--- config.mk ---
export PLATFORM = ihp-sg13g2
export DESIGN_NAME = delay_sum_beamformer
export DESIGN_NICKNAME = d
export VERILOG_FILES = /design/src/rtl/delay_sum_beamformer_pkg.sv /design/src/rtl/delay_sum_beamformer_mic_delay_line.sv /design/src/rtl/delay_sum_beamformer.sv
export SDC_FILE = /design/constraint.sdc
export NUM_CORES = 1
export LEC_CHECK = 0
export BUFFER_PORTS_ARGS = -buffer_cell sg13g2_buf_1
export CORE_MARGIN = 25
export CORE_UTILIZATION = 40
export CTS_CLUSTER_SIZE = 7
export DETAILED_ROUTE_END_ITERATION = 7
export GPL_ROUTABILITY_DRIVEN = 0
export SLEW_MARGIN = 20
export SYNTH_ARGS = -nofsm -noshare
export SYNTH_HDL_FRONTEND = slang
export SYNTH_SLANG_ARGS = --single-unit
--- constraint.sdc ---
create_clock -name clk_in -period 5.4 [get_ports clk_in]
set_input_delay 0.54 -clock clk_in [delete_from_list [all_inputs] [get_ports clk_in]]
set_output_delay 0.54 -clock clk_in [all_outputs]
set_load 0.03 [all_outputs]
--- src/rtl/delay_sum_beamformer_pkg.sv ---
// beamform_pkg: shared constants and types for delay_sum_beamformer
package beamform_pkg;
    localparam int NUM_MICS     = 4;
    localparam int SAMPLE_WIDTH = 16;
    localparam int DEPTH        = 16;
    localparam int PTR_WIDTH    = $clog2(DEPTH);
    typedef logic signed [SAMPLE_WIDTH-1:0] sample_t;
    typedef logic signed [SAMPLE_WIDTH+1:0] sum_t;
    typedef logic [7:0] delay_t;
    typedef enum logic {FILL, RUN} state_t;
endpackage

--- src/rtl/delay_sum_beamformer_mic_delay_line.sv ---
// mic_delay_line: per-mic circular delay buffer with delay clamp, zero-delay bypass,
// warm-up masking and the stage-0 aligned-sample register
module mic_delay_line
    import beamform_pkg::*;
(
    input  logic                        clk_in,
    input  logic                        valid,
    input  logic signed [SAMPLE_WIDTH-1:0] mic,
    input  logic [7:0]                  delay,
    input  logic [PTR_WIDTH-1:0]        wr_ptr,
    input  logic [PTR_WIDTH-1:0]        fill_count,
    output logic signed [SAMPLE_WIDTH-1:0] aligned
);
    sample_t              mem [DEPTH];
    sample_t              tap;
    logic [PTR_WIDTH-1:0] eff;
    // entries older than fill_count were never written since reset, so they read as silence
    always_comb begin
        eff = (delay > delay_t'(DEPTH - 1)) ? PTR_WIDTH'(DEPTH - 1) : delay[PTR_WIDTH-1:0];
        tap = (eff == '0) ? mic : (eff > fill_count) ? '0 : mem[wr_ptr - eff];
    end
    always_ff @(posedge clk_in) begin
        if (valid) begin
            mem[wr_ptr] <= mic;
            aligned     <= tap;
        end
    end
endmodule

--- src/rtl/delay_sum_beamformer.sv ---
// delay_sum_beamformer: four-mic delay-and-sum steering, two-cycle strobe-to-output latency
// BEAMFORM_AVERAGE_EN: output the sum arithmetically shifted right by 2 instead of the raw sum
module delay_sum_beamformer
    import beamform_pkg::*;
(
    input  logic                           clk_in,
    input  logic                           rst_in,
    input  logic                           sample_valid_in,
    input  logic signed [SAMPLE_WIDTH-1:0] mic_1_in,
    input  logic signed [SAMPLE_WIDTH-1:0] mic_2_in,
    input  logic signed [SAMPLE_WIDTH-1:0] mic_3_in,
    input  logic signed [SAMPLE_WIDTH-1:0] mic_4_in,
    input  logic [7:0]                     delay_1_in,
    input  logic [7:0]                     delay_2_in,
    input  logic [7:0]                     delay_3_in,
    input  logic [7:0]                     delay_4_in,
    output logic signed [SAMPLE_WIDTH+1:0] sum_out,
    output logic                           sum_valid_out
);
    state_t               state, state_n;
    logic [PTR_WIDTH-1:0] wr_ptr, fill_count, fill_n;
    logic                 v0;
    sample_t              mic [NUM_MICS];
    delay_t               delay [NUM_MICS];
    sample_t              aligned [NUM_MICS];
    sum_t                 total, result;
    assign mic   = '{mic_1_in, mic_2_in, mic_3_in, mic_4_in};
    assign delay = '{delay_1_in, delay_2_in, delay_3_in, delay_4_in};
    for (genvar i = 0; i < NUM_MICS; i++) begin : g_mic
        mic_delay_line u_line (
            .clk_in    (clk_in),
            .valid     (sample_valid_in),
            .mic       (mic[i]),
            .delay     (delay[i]),
            .wr_ptr    (wr_ptr),
            .fill_count(fill_count),
            .aligned   (aligned[i])
        );
    end
    always_comb begin
        state_n = state;
        fill_n  = fill_count;
        if (sample_valid_in && state == FILL) begin
            fill_n  = fill_count + PTR_WIDTH'(1);
            state_n = (fill_n == PTR_WIDTH'(DEPTH - 1)) ? RUN : FILL;
        end
    end
    always_ff @(posedge clk_in) begin
        if (!rst_in) begin
            state      <= FILL;
            fill_count <= '0;
        end else begin
            state      <= state_n;
            fill_count <= fill_n;
        end
    end
    always_comb begin
        total = '0;
        for (int k = 0; k < NUM_MICS; k++) total = total + sum_t'(aligned[k]);
`ifdef BEAMFORM_AVERAGE_EN
        result = total >>> 2;
`else
        result = total;
`endif
    end
    always_ff @(posedge clk_in) begin
        if (!rst_in) begin
            wr_ptr        <= '0;
            v0            <= 1'b0;
            sum_out       <= '0;
            sum_valid_out <= 1'b0;
        end else begin
            if (sample_valid_in) wr_ptr <= wr_ptr + PTR_WIDTH'(1);
            v0            <= sample_valid_in;
            sum_valid_out <= v0;
            if (v0) sum_out <= result;
        end
    end
endmodule

### After elaboration in Yosys (flattened, before gate mapping)

Memory sizes are Yosys's and may differ from the RTL's.
Cells that the tools add are included.

* add/subtract/negate cells: 9
* $lt $le $gt $ge: 8
* equal/unequal tests: 1
* multiplexer cells: 15
* bitwise gates (word level): 1
* reduce and logical (&&, ||, !) cells: 5

Operator list (number)
* 2-to-1 mux 16 bit: 8
* greater-than comparator 8 x 4 -> 1 bit (second input constant): 4
* adder 17 x 16 -> 18 bit: 1
* adder 18 x 16 -> 18 bit: 1
* adder 16 x 16 -> 17 bit: 1
* greater-than comparator 4 bit: 4
* logical NOT 4 bit: 4
* 2-to-1 mux 4 bit: 4
* subtractor 4 bit: 4
* adder 4 x 1 -> 4 bit (second input constant): 2
* == test 4 bit (second input constant): 1
* 2-to-1 mux 1 bit: 3
* logical AND 1 bit: 1
* inverter 1 bit: 1

* flip-flop bits (word level): 93
* RAM bits: 1024
* input port bits: 99
* output and inout port bits: 19
* memories: 4

Memories
* g_mic[0].u_line.mem: depth 16, width 16, rd ports 1, clocked after Yosys merged registers in 0, write ports 1, line delay_sum_beamformer_mic_delay_line.sv:14 `sample_t mem [DEPTH];`
* g_mic[1].u_line.mem: depth 16, width 16, rd ports 1, clocked after Yosys merged registers in 0, write ports 1, line delay_sum_beamformer_mic_delay_line.sv:14
* g_mic[2].u_line.mem: depth 16, width 16, rd ports 1, clocked after Yosys merged registers in 0, write ports 1, line delay_sum_beamformer_mic_delay_line.sv:14
* g_mic[3].u_line.mem: depth 16, width 16, rd ports 1, clocked after Yosys merged registers in 0, write ports 1, line delay_sum_beamformer_mic_delay_line.sv:14

### Depth between registers and ports, before layout

Gate-level depths: netlist of run 1.
An unclocked memory read counts as a cell.

* depth after elaboration: 6
* mapped depth: 17
* gate-level depth less buffers: 12

### Cells and area by module

From an unflattened synthesis of run 1, not the netlist that was laid out.

* cells, all modules: 4230
* area total of the unflattened synthesis: 100883.4 um^2

Modules (own cells, without submodules)
* mic_delay_line (g_mic[0].u_line ...): instances 3, cells an instance 923, area an instance 23719.6 um^2, sequential area each 13325.0 um^2
* mic_delay_line (g_mic[3].u_line): instances 1, cells an instance 987, area an instance 23726.5 um^2, sequential area each 13325.0 um^2
* delay_sum_beamformer: instances 1, cells an instance 474, area an instance 5998.1 um^2, sequential area each 1420.7 um^2

### Worst setup path after synthesis of run 1

Ideal clock, no wire load.

* path kind: input to register
* start point: input delay_3_in[7]
* end point: register g_mic[2].u_line.aligned[4]
* library setup time: 0.128 ns
* arrival: 2.248 ns
* required time: 5.272 ns
* setup slack: 3.023 ns
* stages on the path: 13
* path buffers: 4
* path through: or4_1 > buf_1 > a21oi_1 > nor2_1 > a221oi_1 > buf_1 > xnor2_1 > inv_1 > buf_2 > buf_1 > mux4_1 > a22oi_1 > a21oi_1

* longest elaborated chain between the ends: 6

RTL lines
* start, declared: line delay_sum_beamformer.sv:15 `input logic [7:0] delay_3_in,`
* greater-than comparator 8 x 4 -> 1 bit *: line delay_sum_beamformer_mic_delay_line.sv:19 `eff = (delay > delay_t'(DEPTH - 1)) ? PTR_WIDTH'(DEPTH - 1) : delay[PTR_WIDTH-1:0];`
* 2-to-1 mux 4 bit *: line delay_sum_beamformer_mic_delay_line.sv:19
* subtractor 4 bit: line delay_sum_beamformer_mic_delay_line.sv:20 `tap = (eff == '0) ? mic : (eff > fill_count) ? '0 : mem[wr_ptr - eff];`
* memory read (16 x 16 bit)
* 2-to-1 mux 16 bit: line delay_sum_beamformer_mic_delay_line.sv:20
* 2-to-1 mux 16 bit *: line delay_sum_beamformer_mic_delay_line.sv:20
* end signal, assigned: line delay_sum_beamformer_mic_delay_line.sv:25 `aligned <= tap;`
* end, declared: line delay_sum_beamformer_mic_delay_line.sv:12 `output logic signed [SAMPLE_WIDTH-1:0] aligned`

Every way passes the cells marked *; elsewhere a longest branch is shown, timed or not.
A chain may end at the register's enable or synchronous reset.

### Final worst setup path of run 1

* start point: register wr_ptr[0]
* end point: memory g_mic[1].u_line.mem[1][8] (netlist bit)

RTL lines
* start, declared: line delay_sum_beamformer.sv:21 `logic [PTR_WIDTH-1:0] wr_ptr, fill_count, fill_n;`
* start signal, assigned: line delay_sum_beamformer.sv:73 `if (sample_valid_in) wr_ptr <= wr_ptr + PTR_WIDTH'(1);`
* end, declared: line delay_sum_beamformer_mic_delay_line.sv:14

Straight into the memory's write port.

==> out/results.tsv, run 1 <==
metric	value	unit
status	finished with violations	
failed_checks	max-fanout violations	
p_per_area	201.5	mW/mm2
synthCells	3816	
startpoint_type	register	
grt_pass1_vias	35130	
use_metal3	13.95	%
core_area	0.2432	mm2
combPwrFrac	10.3	%
ys_seq_area_share	55.75	%
syn_area_per_cell	25.72	um2
num_io_pins	118	
crit_required	5690	ps
post-route-period-util	58.27	%
firstDrtPassIters	5	
synth_warnings	1	
hold_ws	300.7	ps
setup_ws	2254	ps
die_h	545.4	um
leakage	8754	nW
drv_cap	0	
grtUsageTotal	8.358	%
critPathArrivalTime	3440	ps
initial_utilization	40.36	%
cts.sinks	1117	
p_int	19.33	mW
taps	0	
end_kind	register	
tritoncts	built	
hpwl	146600	um
dr_wl_metal3	89120	um
netlist.area_leader.share	55.75	%
hold_path.class	reg2reg	
critical-path-slowest-cell	nor3_1	
synth_top_flop_cell	dfrbpq_1	
dp_slack	1812	ps
area_growth	18.14	%
wl_per_cell	37.22	um
grt_pass1_wl	285100	um
cp_max_fo	8	
hold_viol_final	0	
grt_max_degree	17	
drive_above_1_share	4.541	%
power_switching	4.026	mW
grt_util_metal4	0.08741	%
portBuffers	117	
metal4_length	3592	um
maxSlewHeadroom	48.64	%
synthDistinctLibCells	39	
max_freq	317.8	MHz
rows	130	
slew_violations	0	
insertion_delay	450	ps
drt-metal2-wl	102300	um
final_cells	5241	
synthTopCellsByArea	dfrbpq_1 56%, mux2_1 19%, mux4_1 12%, buf_1 2.9%, xnor2_1 1.3%	
rsz0062_at_grt	false	
metal2_usage	19.93	%
root_buffer	buf_16	
overflow	0	
setup_viol	0	
clockPowerShare	35.6	%
htree_num_levels	5	
synth_area	0.09816	mm2
cts_made_buffers	209	
antenna_cells	0	
cp.buffers_inverters	6	
die_x	545.4	um
post_drt_via_cell_ratio	6.250	
cts_buffer_depth	4	
critPathKind	reg2reg	
drt_iter0_drc	1533	
cpPeakStageDelay	580	ps
post_cts_resized	0	
placed_cells	5031	
antenna_found_initial	5	
synth_top_area_cell	dfrbpq_1	
path_cells	buf_1, buf_1, buf_1, nand2_1, nor3_1, buf_1, buf_1, buf_1, mux2_1	
drc	0	
cp_top_family	buffers and inverters	
ant_nets	0	
tns	0	ps
swShare	17.23	%
busiest_layer	Metal2	
synth-seq-cells	1117	
peakVddDrop	3.825	mV
cts_hold_buf	0	
layout.nets	5341	
finalPower	23.37	mW
min_period	3146	ps
drv_fanout	1	
post-route-util	47.69	%
tightest_slew	1288	ps
seq_power_share	54.1	%
routed_wl	195100	um
clk_pin_slew_worst_paths	20	ps
path_common_cell	buf_1	
skew	43.09	ps
num_vias	32760	
die_area	0.2974	mm2
postLayoutCellArea	0.1160	mm2
postCtsSetupRepairBufs	0	
placed_area	0.1065	mm2
tightest hold or removal path, cell delays in order (launching register included):
cell and delay (ps):
dfrbpq_1 170, nand3_1 40, nand2_1 50
logic make-up (layout without fill, tap and decap cells):
kind of cell	Yosys count	count (layout)	synth area share [%]
multiplexers	1352	1352	31.50
flip-flops	1117	1117	55.75
buffers and inverters	507	816	4.266
AND/OR/NAND/NOR	393	393	3.399
AO/OA/AOI/OAI	343	343	3.553
XOR/XNOR	103	103	1.523
other	1	1117	0.007394
cell type report:
cell class                      instances  area [um2]
Fill cell                           13080      127200
Sequential cell                      1117       54720
Multi-Input combinational cell       2191       39240
Clock buffer                          210        9504
Tie cell                             1117        8107
Timing Repair Buffer                  570        4195
Inverter                               36       199.6
cells in the final DEF (no fill, tap or decap), types with 51 or more instances in the layout:
master | synthesis | routed
mux4_1 | 320 | 320
buf_16 | 3 | 209
o21ai_1 | 72 | 72
mux2_1 | 1031 | 1031
tiehi | 1 | 1117
nor2_1 | 158 | 158
xnor2_1 | 88 | 88
nand2_1 | 51 | 51
a22oi_1 | 84 | 84
buf_1 | 396 | 555
a21oi_1 | 140 | 140
dfrbpq_1 | 1117 | 1117
cells in the mapped netlist, types with 6 or more instances:
cell type / count
dfrbpq_1: 1117
mux2_1: 1031
buf_1: 396
mux4_1: 320
nor2_1: 158
a21oi_1: 140
xnor2_1: 88
a22oi_1: 84
o21ai_1: 72
nand2_1: 51
and2_1: 44
buf_2: 39
inv_1: 34
a221oi_1: 27
nor3_1: 24
or2_1: 22
nand3_1: 21
buf_4: 17
a21o_1: 16
buf_8: 16
xor2_1: 15
nand2b_1: 13
nor4_1: 12
nand4_1: 10
and3_1: 9
nor2b_1: 9
or4_1: 6
flip-flops by register name, summed over array words and instances, names as in the netlist:
| signal | cells |
|---|---|
| fill_count | 4 |
| v0 | 1 |
| sum_valid_out | 1 |
| sum_out | 18 |
| g_mic.u_line.aligned | 64 |
| wr_ptr | 4 |
| g_mic.u_line.mem | 1024 |
| state | 1 |
final timing paths:
check             cells past startpoint  slack [ps]                        end   startpoint
setup / recovery                      9        2250  g_mic[1].u_line.mem[1][8]    wr_ptr[0]
hold / removal                        2         300                sum_out[13]  sum_out[13]
hold reg to reg                       2         300                sum_out[13]  sum_out[13]
setup reg to reg                      9        2250  g_mic[1].u_line.mem[1][8]    wr_ptr[0]
per-layer routing:
| layer | share of wire [%] | up-vias |
|---|---|---|
| Metal4 | 1.8 | 12 |
| Metal2 | 52 | 15400 |
| Metal5 | 0.055 | - |
| Metal3 | 46 | 450 |
| Metal1 | - | 16890 |
power groups by stage:
stage	sequential, mW	clock [mW]	combinational (mW)
floorplan	12.6	0	2.02
global placement	12.7	0	2.36
detailed placement	12.7	0	2.39
CTS	12.6	8.37	2.41
global route	12.7	8.67	2.59
finish	12.6	8.32	2.40
Power figures use the tool's default switching activity.
==> run 2, diff against run 1 <==
==> constraint.sdc (replaced) <==
create_clock -name clk_in -period 2.89 [get_ports clk_in]
set_input_delay 0.289 -clock clk_in [delete_from_list [all_inputs] [get_ports clk_in]]
set_output_delay 0.289 -clock clk_in [all_outputs]
set_load 0.03 [all_outputs]
==> out/results.tsv, run 2 (synthesis results as in run 1) <==
metric	value	unit	change
dr_wl_metal3	94530	um	+6.1%
cts_buffer_depth	4		unchanged
ant_nets	0		unchanged
final_cell_mix	1,117 x tiehi, 1,113 x dfrbpq_1, 1,031 x mux2_1		
clockPowerShare	35.5	%	about the same
firstDrtPassIters	8		+3
startpoint_type	register		
post-route-period-util	87.73	%	+29 points
rsz0062_at_grt	false		
grt_max_degree	17		unchanged
drt_iter0_drc	1444		-5.8%
min_period	2535	ps	-611.0 ps
cts.sinks	1117		unchanged
grt_pass1_vias	35470		+0.97%
hpwl	152000	um	+3.7%
wl_per_cell	37.26	um	+0.10%
drv_fanout	1		unchanged
end_kind	register		
largest-register	g_mic.u_line.mem		
tightest_slew	627.5	ps	-660.2 ps
drv_cap	0		unchanged
p_per_area	370.8	mW/mm2	+84%
layout_commonest_cell	tiehi		
crit_required	3180	ps	-2510 ps
power_switching	7.570	mW	+88%
drt-metal2-wl	102200	um	about the same
critPathKind	reg2reg		
status	finished with violations		
skew	80.85	ps	+37.76 ps
metal2_usage	19.75	%	-0.18 points
crit_path_start	fill_count[1]		
grt_util_metal4	0.1582	%	+0.071 points
leakage	8656	nW	-1.1%
r2r-end	g_mic[3].u_line.aligned[13]		
largest_register_ffs	1024		unchanged
tritoncts	built		
drc	0		unchanged
hold_path.class	in2reg		
maxSlewHeadroom	74.97	%	+26 points
taps	0		unchanged
post-route-util	48.58	%	+0.90 points
r2r_cells	13		+4
initial_utilization	40.36	%	unchanged
num_vias	33220		+1.4%
area_growth	20.36	%	
failed_checks	max-fanout violations		
die_h	545.4	um	unchanged
portBuffers	117		unchanged
hold_viol_final	0		unchanged
r2r_start	fill_count[1]		
routed_wl	201200	um	+3.1%
slew_violations	0		unchanged
core_area	0.2432	mm2	unchanged
cts_made_buffers	209		unchanged
setup_viol	0		unchanged
overflow	0		unchanged
hold_ws	194.0	ps	-106.7 ps
use_metal3	14.83	%	+0.88 points
clk_pin_slew_worst_paths	20	ps	about the same
layout.nets	5499		+3.0%
busiest_layer	Metal2		
tns	0	ps	unchanged
peakVddDrop	8.294	mV	+120%
die_x	545.4	um	unchanged
fill_cells	12950		-0.99%
combPwrFrac	10.6	%	+0.3 points
metal4_length	4287	um	+19%
insertion_delay	480	ps	+30 ps
grtUsageTotal	8.579	%	+0.22 points
swShare	17.28	%	+0.051 points
critPathArrivalTime	2820	ps	-620 ps
cp_max_fo	8		unchanged
rrSetupSlack	350	ps	-1900 ps
rows	130		unchanged
root_buffer	buf_16		
num_io_pins	118		unchanged
max_freq	394.4	MHz	+24%
htree_num_levels	5		unchanged
top_regs	g_mic.u_line.mem (1024), g_mic.u_line.aligned (64), sum_out (18)		
p_int	36.23	mW	+87%
post_drt_via_cell_ratio	6.151		-1.6%
drive_above_1_share	6.427	%	+1.9 points
grt_pass1_wl	290400	um	+1.9%
antenna_found_initial	3		-2
die_area	0.2974	mm2	unchanged
seq_power_share	53.9	%	-0.2 points
cp-endpoint	g_mic[3].u_line.aligned[13]		
## run 2: changes by cell type in the layout (fill, tap and decap cells not counted), moves of 4 or more
cell,delta
dfrbpq_2,+4
buf_2,+78
dlygate4sd3_1,+64
buf_4,+16
buf_1,-11
buf_8,+11
dfrbpq_1,-4
## run 2: power by group through the flow
stage               Sequential [mW]  Clock [mW]  Combinational, mW
CTS                            23.6        15.6               4.56
global route                   23.8        16.3               4.99
global placement               23.8           0               4.47
detailed placement             23.8           0               4.52
finish                         23.6        15.5               4.64
floorplan                      23.5           0               3.77
## run 2: how the worst min path moves through the flow
stage                                     from                    endpoint  slack (ps)  cells after the start
floorplan           g_mic[3].u_line.aligned[9]  g_mic[3].u_line.aligned[9]         280                      2
global placement                   sum_out[16]                 sum_out[16]         300                      2
detailed placement                 sum_out[16]                 sum_out[16]         290                      2
CTS                                mic_2_in[4]  g_mic[1].u_line.mem[10][4]         0.9                      2
global route                      mic_3_in[14]  g_mic[2].u_line.mem[9][14]          20                      2
finish                             mic_3_in[4]   g_mic[2].u_line.mem[9][4]         190                      2
## run 2: per-layer routing
| metal | vias to the layer above | part of all wire [%] |
|---|---|---|
| Metal5 | - | 0.099 |
| Metal4 | 18 | 2.1 |
| Metal3 | 523 | 47 |
| Metal2 | 15470 | 51 |
| Metal1 | 17210 | - |
## run 2: final cells by class
class	count	area [um2]	area share [%]
Tie cell	1117	8107	6.862
Antenna cell	1	5.443	0.004607
Sequential cell	1117	54730	46.32
Inverter	36	199.6	0.1689
Clock buffer	210	9504	8.044
Multi-Input combinational cell	2191	39240	33.21
Timing Repair Buffer	728	6359	5.383
## run 2: critical path: stages (launching register included)
cell	delay [ps]
dfrbpq_1	340
inv_1	340
a21oi_1	130
nor2_1	60
a221oi_1	180
nand2_1	130
a21oi_1	100
nand2b_1	80
a22oi_1	70
nor2_1	370
buf_1	170
buf_2	160
a22oi_1	110
a21oi_1	90
## run 2: what timing repair did
action / CTS / global route
hold endpoints to repair: 24 / 357
setup buffers: 0 / 15
hold buffers: 13 / 51
endpoints found under the setup margin: 0 / 7
resized for setup: 0 / 4
## run 2: stage by stage
stage	power, mW	setup WS [ps]	cell area, um2	std cells
5_1_grt	45.03	4.953	118100	5400
3_3_place_gp	28.23	285.4	107500	5110
3_5_place_dp	28.31	303.7	107500	5110
6_report	43.81	354.6	118100	5400
4_1_cts	43.84	338.5	117200	5333
2_1_floorplan	27.27	764.5	106300	4932
==> run 3, diff against run 2 <==
--- a/config.mk
+++ b/config.mk
@@ -5,6 +5,7 @@
 export SDC_FILE = /design/constraint.sdc
 export NUM_CORES = 1
 export LEC_CHECK = 0
+export ABC_AREA = 1
 export BUFFER_PORTS_ARGS = -buffer_cell sg13g2_buf_1
 export CORE_MARGIN = 25
 export CORE_UTILIZATION = 40
==> out/results.tsv, run 3 <==
metric	value	unit	change
r2r-end	sum_out[17]		
rows	132		+1.5%
status	finished with violations		
metal2_usage	22.27	%	+2.5 points
min_from	mic_4_in[9]		
drv_cap	0		unchanged
drv_fanout	2		+1
core_area	0.2496	mm2	+2.6%
cts_buffer_depth	4		unchanged
busiest_layer	Metal2		
cts_made_buffers	209		unchanged
tightest_slew	771.5	ps	+144.0 ps
synth_top_area_cell	dfrbpq_1		
max_freq	386.5	MHz	-2.0%
setup_ws	302.9	ps	-51.69 ps
firstDrtPassIters	5		-3
tritoncts	built		
post-route-period-util	89.52	%	+1.8 points
root_buffer	buf_16		
rrSetupSlack	300	ps	-50 ps
placed_cells	8136		+59%
synth_area	0.1004	mm2	+2.2%
largest_register_ffs	1024		unchanged
hold_path.class	in2reg		
die_area	0.3035	mm2	+2.0%
fill_cells	14610		+13%
grt_pass1_wl	332200	um	+14%
skew	26.26	ps	-54.60 ps
yosys-top-cells-count	1,515 x nand2_1, 1,442 x o21ai_1, 1,117 x dfrbpq_1		
grt_max_degree	17		unchanged
placed_area	0.1115	mm2	+3.8%
syn_area_per_cell	15.03	um2	-42%
htree_num_levels	5		unchanged
drive_above_1_share	4.425	%	-2.0 points
post-route-util	48.61	%	about the same
die_h	550.9	um	+1.0%
postCtsSetupRepairBufs	0		unchanged
final_cells	8364		+55%
startpoint_type	register		
synthDistinctLibCells	27		-31%
rsz0062_at_grt	false		
grtUsageTotal	9.237	%	+0.66 points
use_metal3	14.91	%	+0.084 points
hold_viol_final	0		unchanged
area_growth	20.87	%	
maxSlewHeadroom	69.23	%	-5.7 points
netlist.area_leader.share	54.53	%	-1.2 points
holdPathStages	3		+1
critPathArrivalTime	2900	ps	+80 ps
dp_slack	113.3	ps	-190.4 ps
synthTopCellsByArea	dfrbpq_1 55%, o21ai_1 13%, nand2_1 11%, a21oi_1 5.6%, buf_1 4.6%		
cts.sinks	1117		unchanged
final_cell_mix	1,515 x nand2_1, 1,442 x o21ai_1, 1,117 x tiehi		
slew_violations	0		unchanged
synthCells	6676		+75%
post_drt_via_cell_ratio	5.729		-6.9%
wl_per_cell	26.58	um	-29%
setup_viol	0		unchanged
portBuffers	117		unchanged
cp_max_fo	3		-5
num_vias	47920		+44%
finalPower	41.80	mW	-4.6%
grt_pass1_vias	46780		+32%
die_x	550.9	um	+1.0%
grt_util_metal4	0.4671	%	+0.31 points
hold_ws	102.9	ps	-91.05 ps
num_io_pins	118		unchanged
taps	0		unchanged
insertion_delay	440	ps	-40 ps
top_regs	g_mic.u_line.mem (1024), g_mic.u_line.aligned (64), sum_out (18)		
hpwl	172900	um	+14%
critPathKind	reg2reg		
layout_commonest_cell	nand2_1		
drc	0		unchanged
tns	0	ps	unchanged
leakage	8656	nW	about the same
crit_required	3200	ps	+20 ps
synth_top_flop_cell	dfrbpq_1		
peakVddDrop	11.77	mV	+42%
routed_wl	222300	um	+10%
ys_seq_area_share	54.53	%	-1.2 points
overflow	0		unchanged
r2r_start	g_mic[1].u_line.aligned[2]		
drt_iter0_drc	2689		+86%
p_per_area	344.6	mW/mm2	-7.1%
largest-register	g_mic.u_line.mem		
clk_pin_slew_worst_paths	20	ps	about the same
post-synth-top-count-cell	nand2_1		
initial_utilization	40.21	%	-0.15 points
ant_nets	0		unchanged
holdPathEnd	g_mic[3].u_line.mem[10][9]		
layout.nets	8461		+54%
end_kind	register		
failed_checks	max-fanout violations		
antenna_found_initial	10		+7
min_period	2587	ps	+51.69 ps
synth_warnings	1		unchanged
r2r_cells	24		+11
postLayoutCellArea	0.1213	mm2	+2.7%
synth-seq-cells	1117		unchanged
==> run 3: cell count changes in the layout (fill, tap and decap cells not counted), sizes merged, moves of 44 or more <==
cell         change
buf            +320
mux4           -320
o21ai         +1370
nand3          +130
inv            +327
and2            -44
nor2b          +336
a21oi          +485
nand2         +1483
nand2b          +68
dlygate4sd3     -49
mux2          -1032
==> run 3: area by class of cell <==
type	count	area (um2)	share of cell area (%)
Antenna cell	3	16.33	0.01346
Clock buffer	210	9504	7.835
Inverter	363	2007	1.654
Multi-Input combinational cell	4555	38930	32.09
Sequential cell	1117	54720	45.11
Tie cell	1117	8107	6.683
Timing Repair Buffer	999	8020	6.611
==> run 3: repair_timing <==
action                                  in CTS  in global routing
hold endpoints to repair                    13                 21
resized for setup                            0                  1
hold buffers                                 5                 10
endpoints found under the setup margin       0                  1
==> run 3: power breakdown <==
part	switching, mW	internal (mW)
registers	0.425	22.1
logic	2.28	1.40
clock network	5.02	10.5
==> run 3: worst max path at each step <==
stage / from / to / slack (ps) / cells past startpoint
after floorplan: g_mic[1].u_line.aligned[1] / sum_out[17] / 740 / 26
after global placement: delay_4_in[6] / g_mic[3].u_line.aligned[3] / 150 / 18
after detailed placement: delay_4_in[6] / g_mic[3].u_line.aligned[3] / 110 / 18
after CTS: g_mic[1].u_line.aligned[3] / sum_out[17] / 340 / 22
after global routing: g_mic[1].u_line.aligned[2] / sum_out[16] / 60 / 24
final: g_mic[1].u_line.aligned[2] / sum_out[17] / 300 / 24
==> run 3: cell families (layout without fill, tap and decap cells) <==
family                    count (synthesis)  count (layout)  synth area share, %
and+or+nand+nor                        2324            2324                18.00
AOI/OAI and AO/OA                      2147            2147                19.57
DFF                                    1117            1117                54.53
buffers and inverters                  1003            1572                6.677
xor gates and xnor gates                 84              84                1.215
other                                     1            1120             0.007232
==> run 3: critical path: stages, from the launching register on <==
cell      delay (ps)
dfrbpq_1         280
inv_2            120
nand2_1           80
nand3_1          140
nand2_2           80
xnor2_1          120
xnor2_1          150
xnor2_1          170
nand2_2           90
nand3_1           70
nand3_1          120
nand2_2           60
nand3_1          130
nand2_2           60
nand3_1          130
nand2_2           60
nand3_1          110
nand2_2           50
nand3_1          110
nand2_2           60
nand3_1          110
nand2_2           50
nand2_2           40
nand2_2           40
a21oi_2           50
==> run 3: layer usage <==
metal	up-vias	wire length (um)
Metal4	20	10740
Metal3	1081	97190
Metal5	-	141
Metal2	21760	114200
Metal1	25060	-
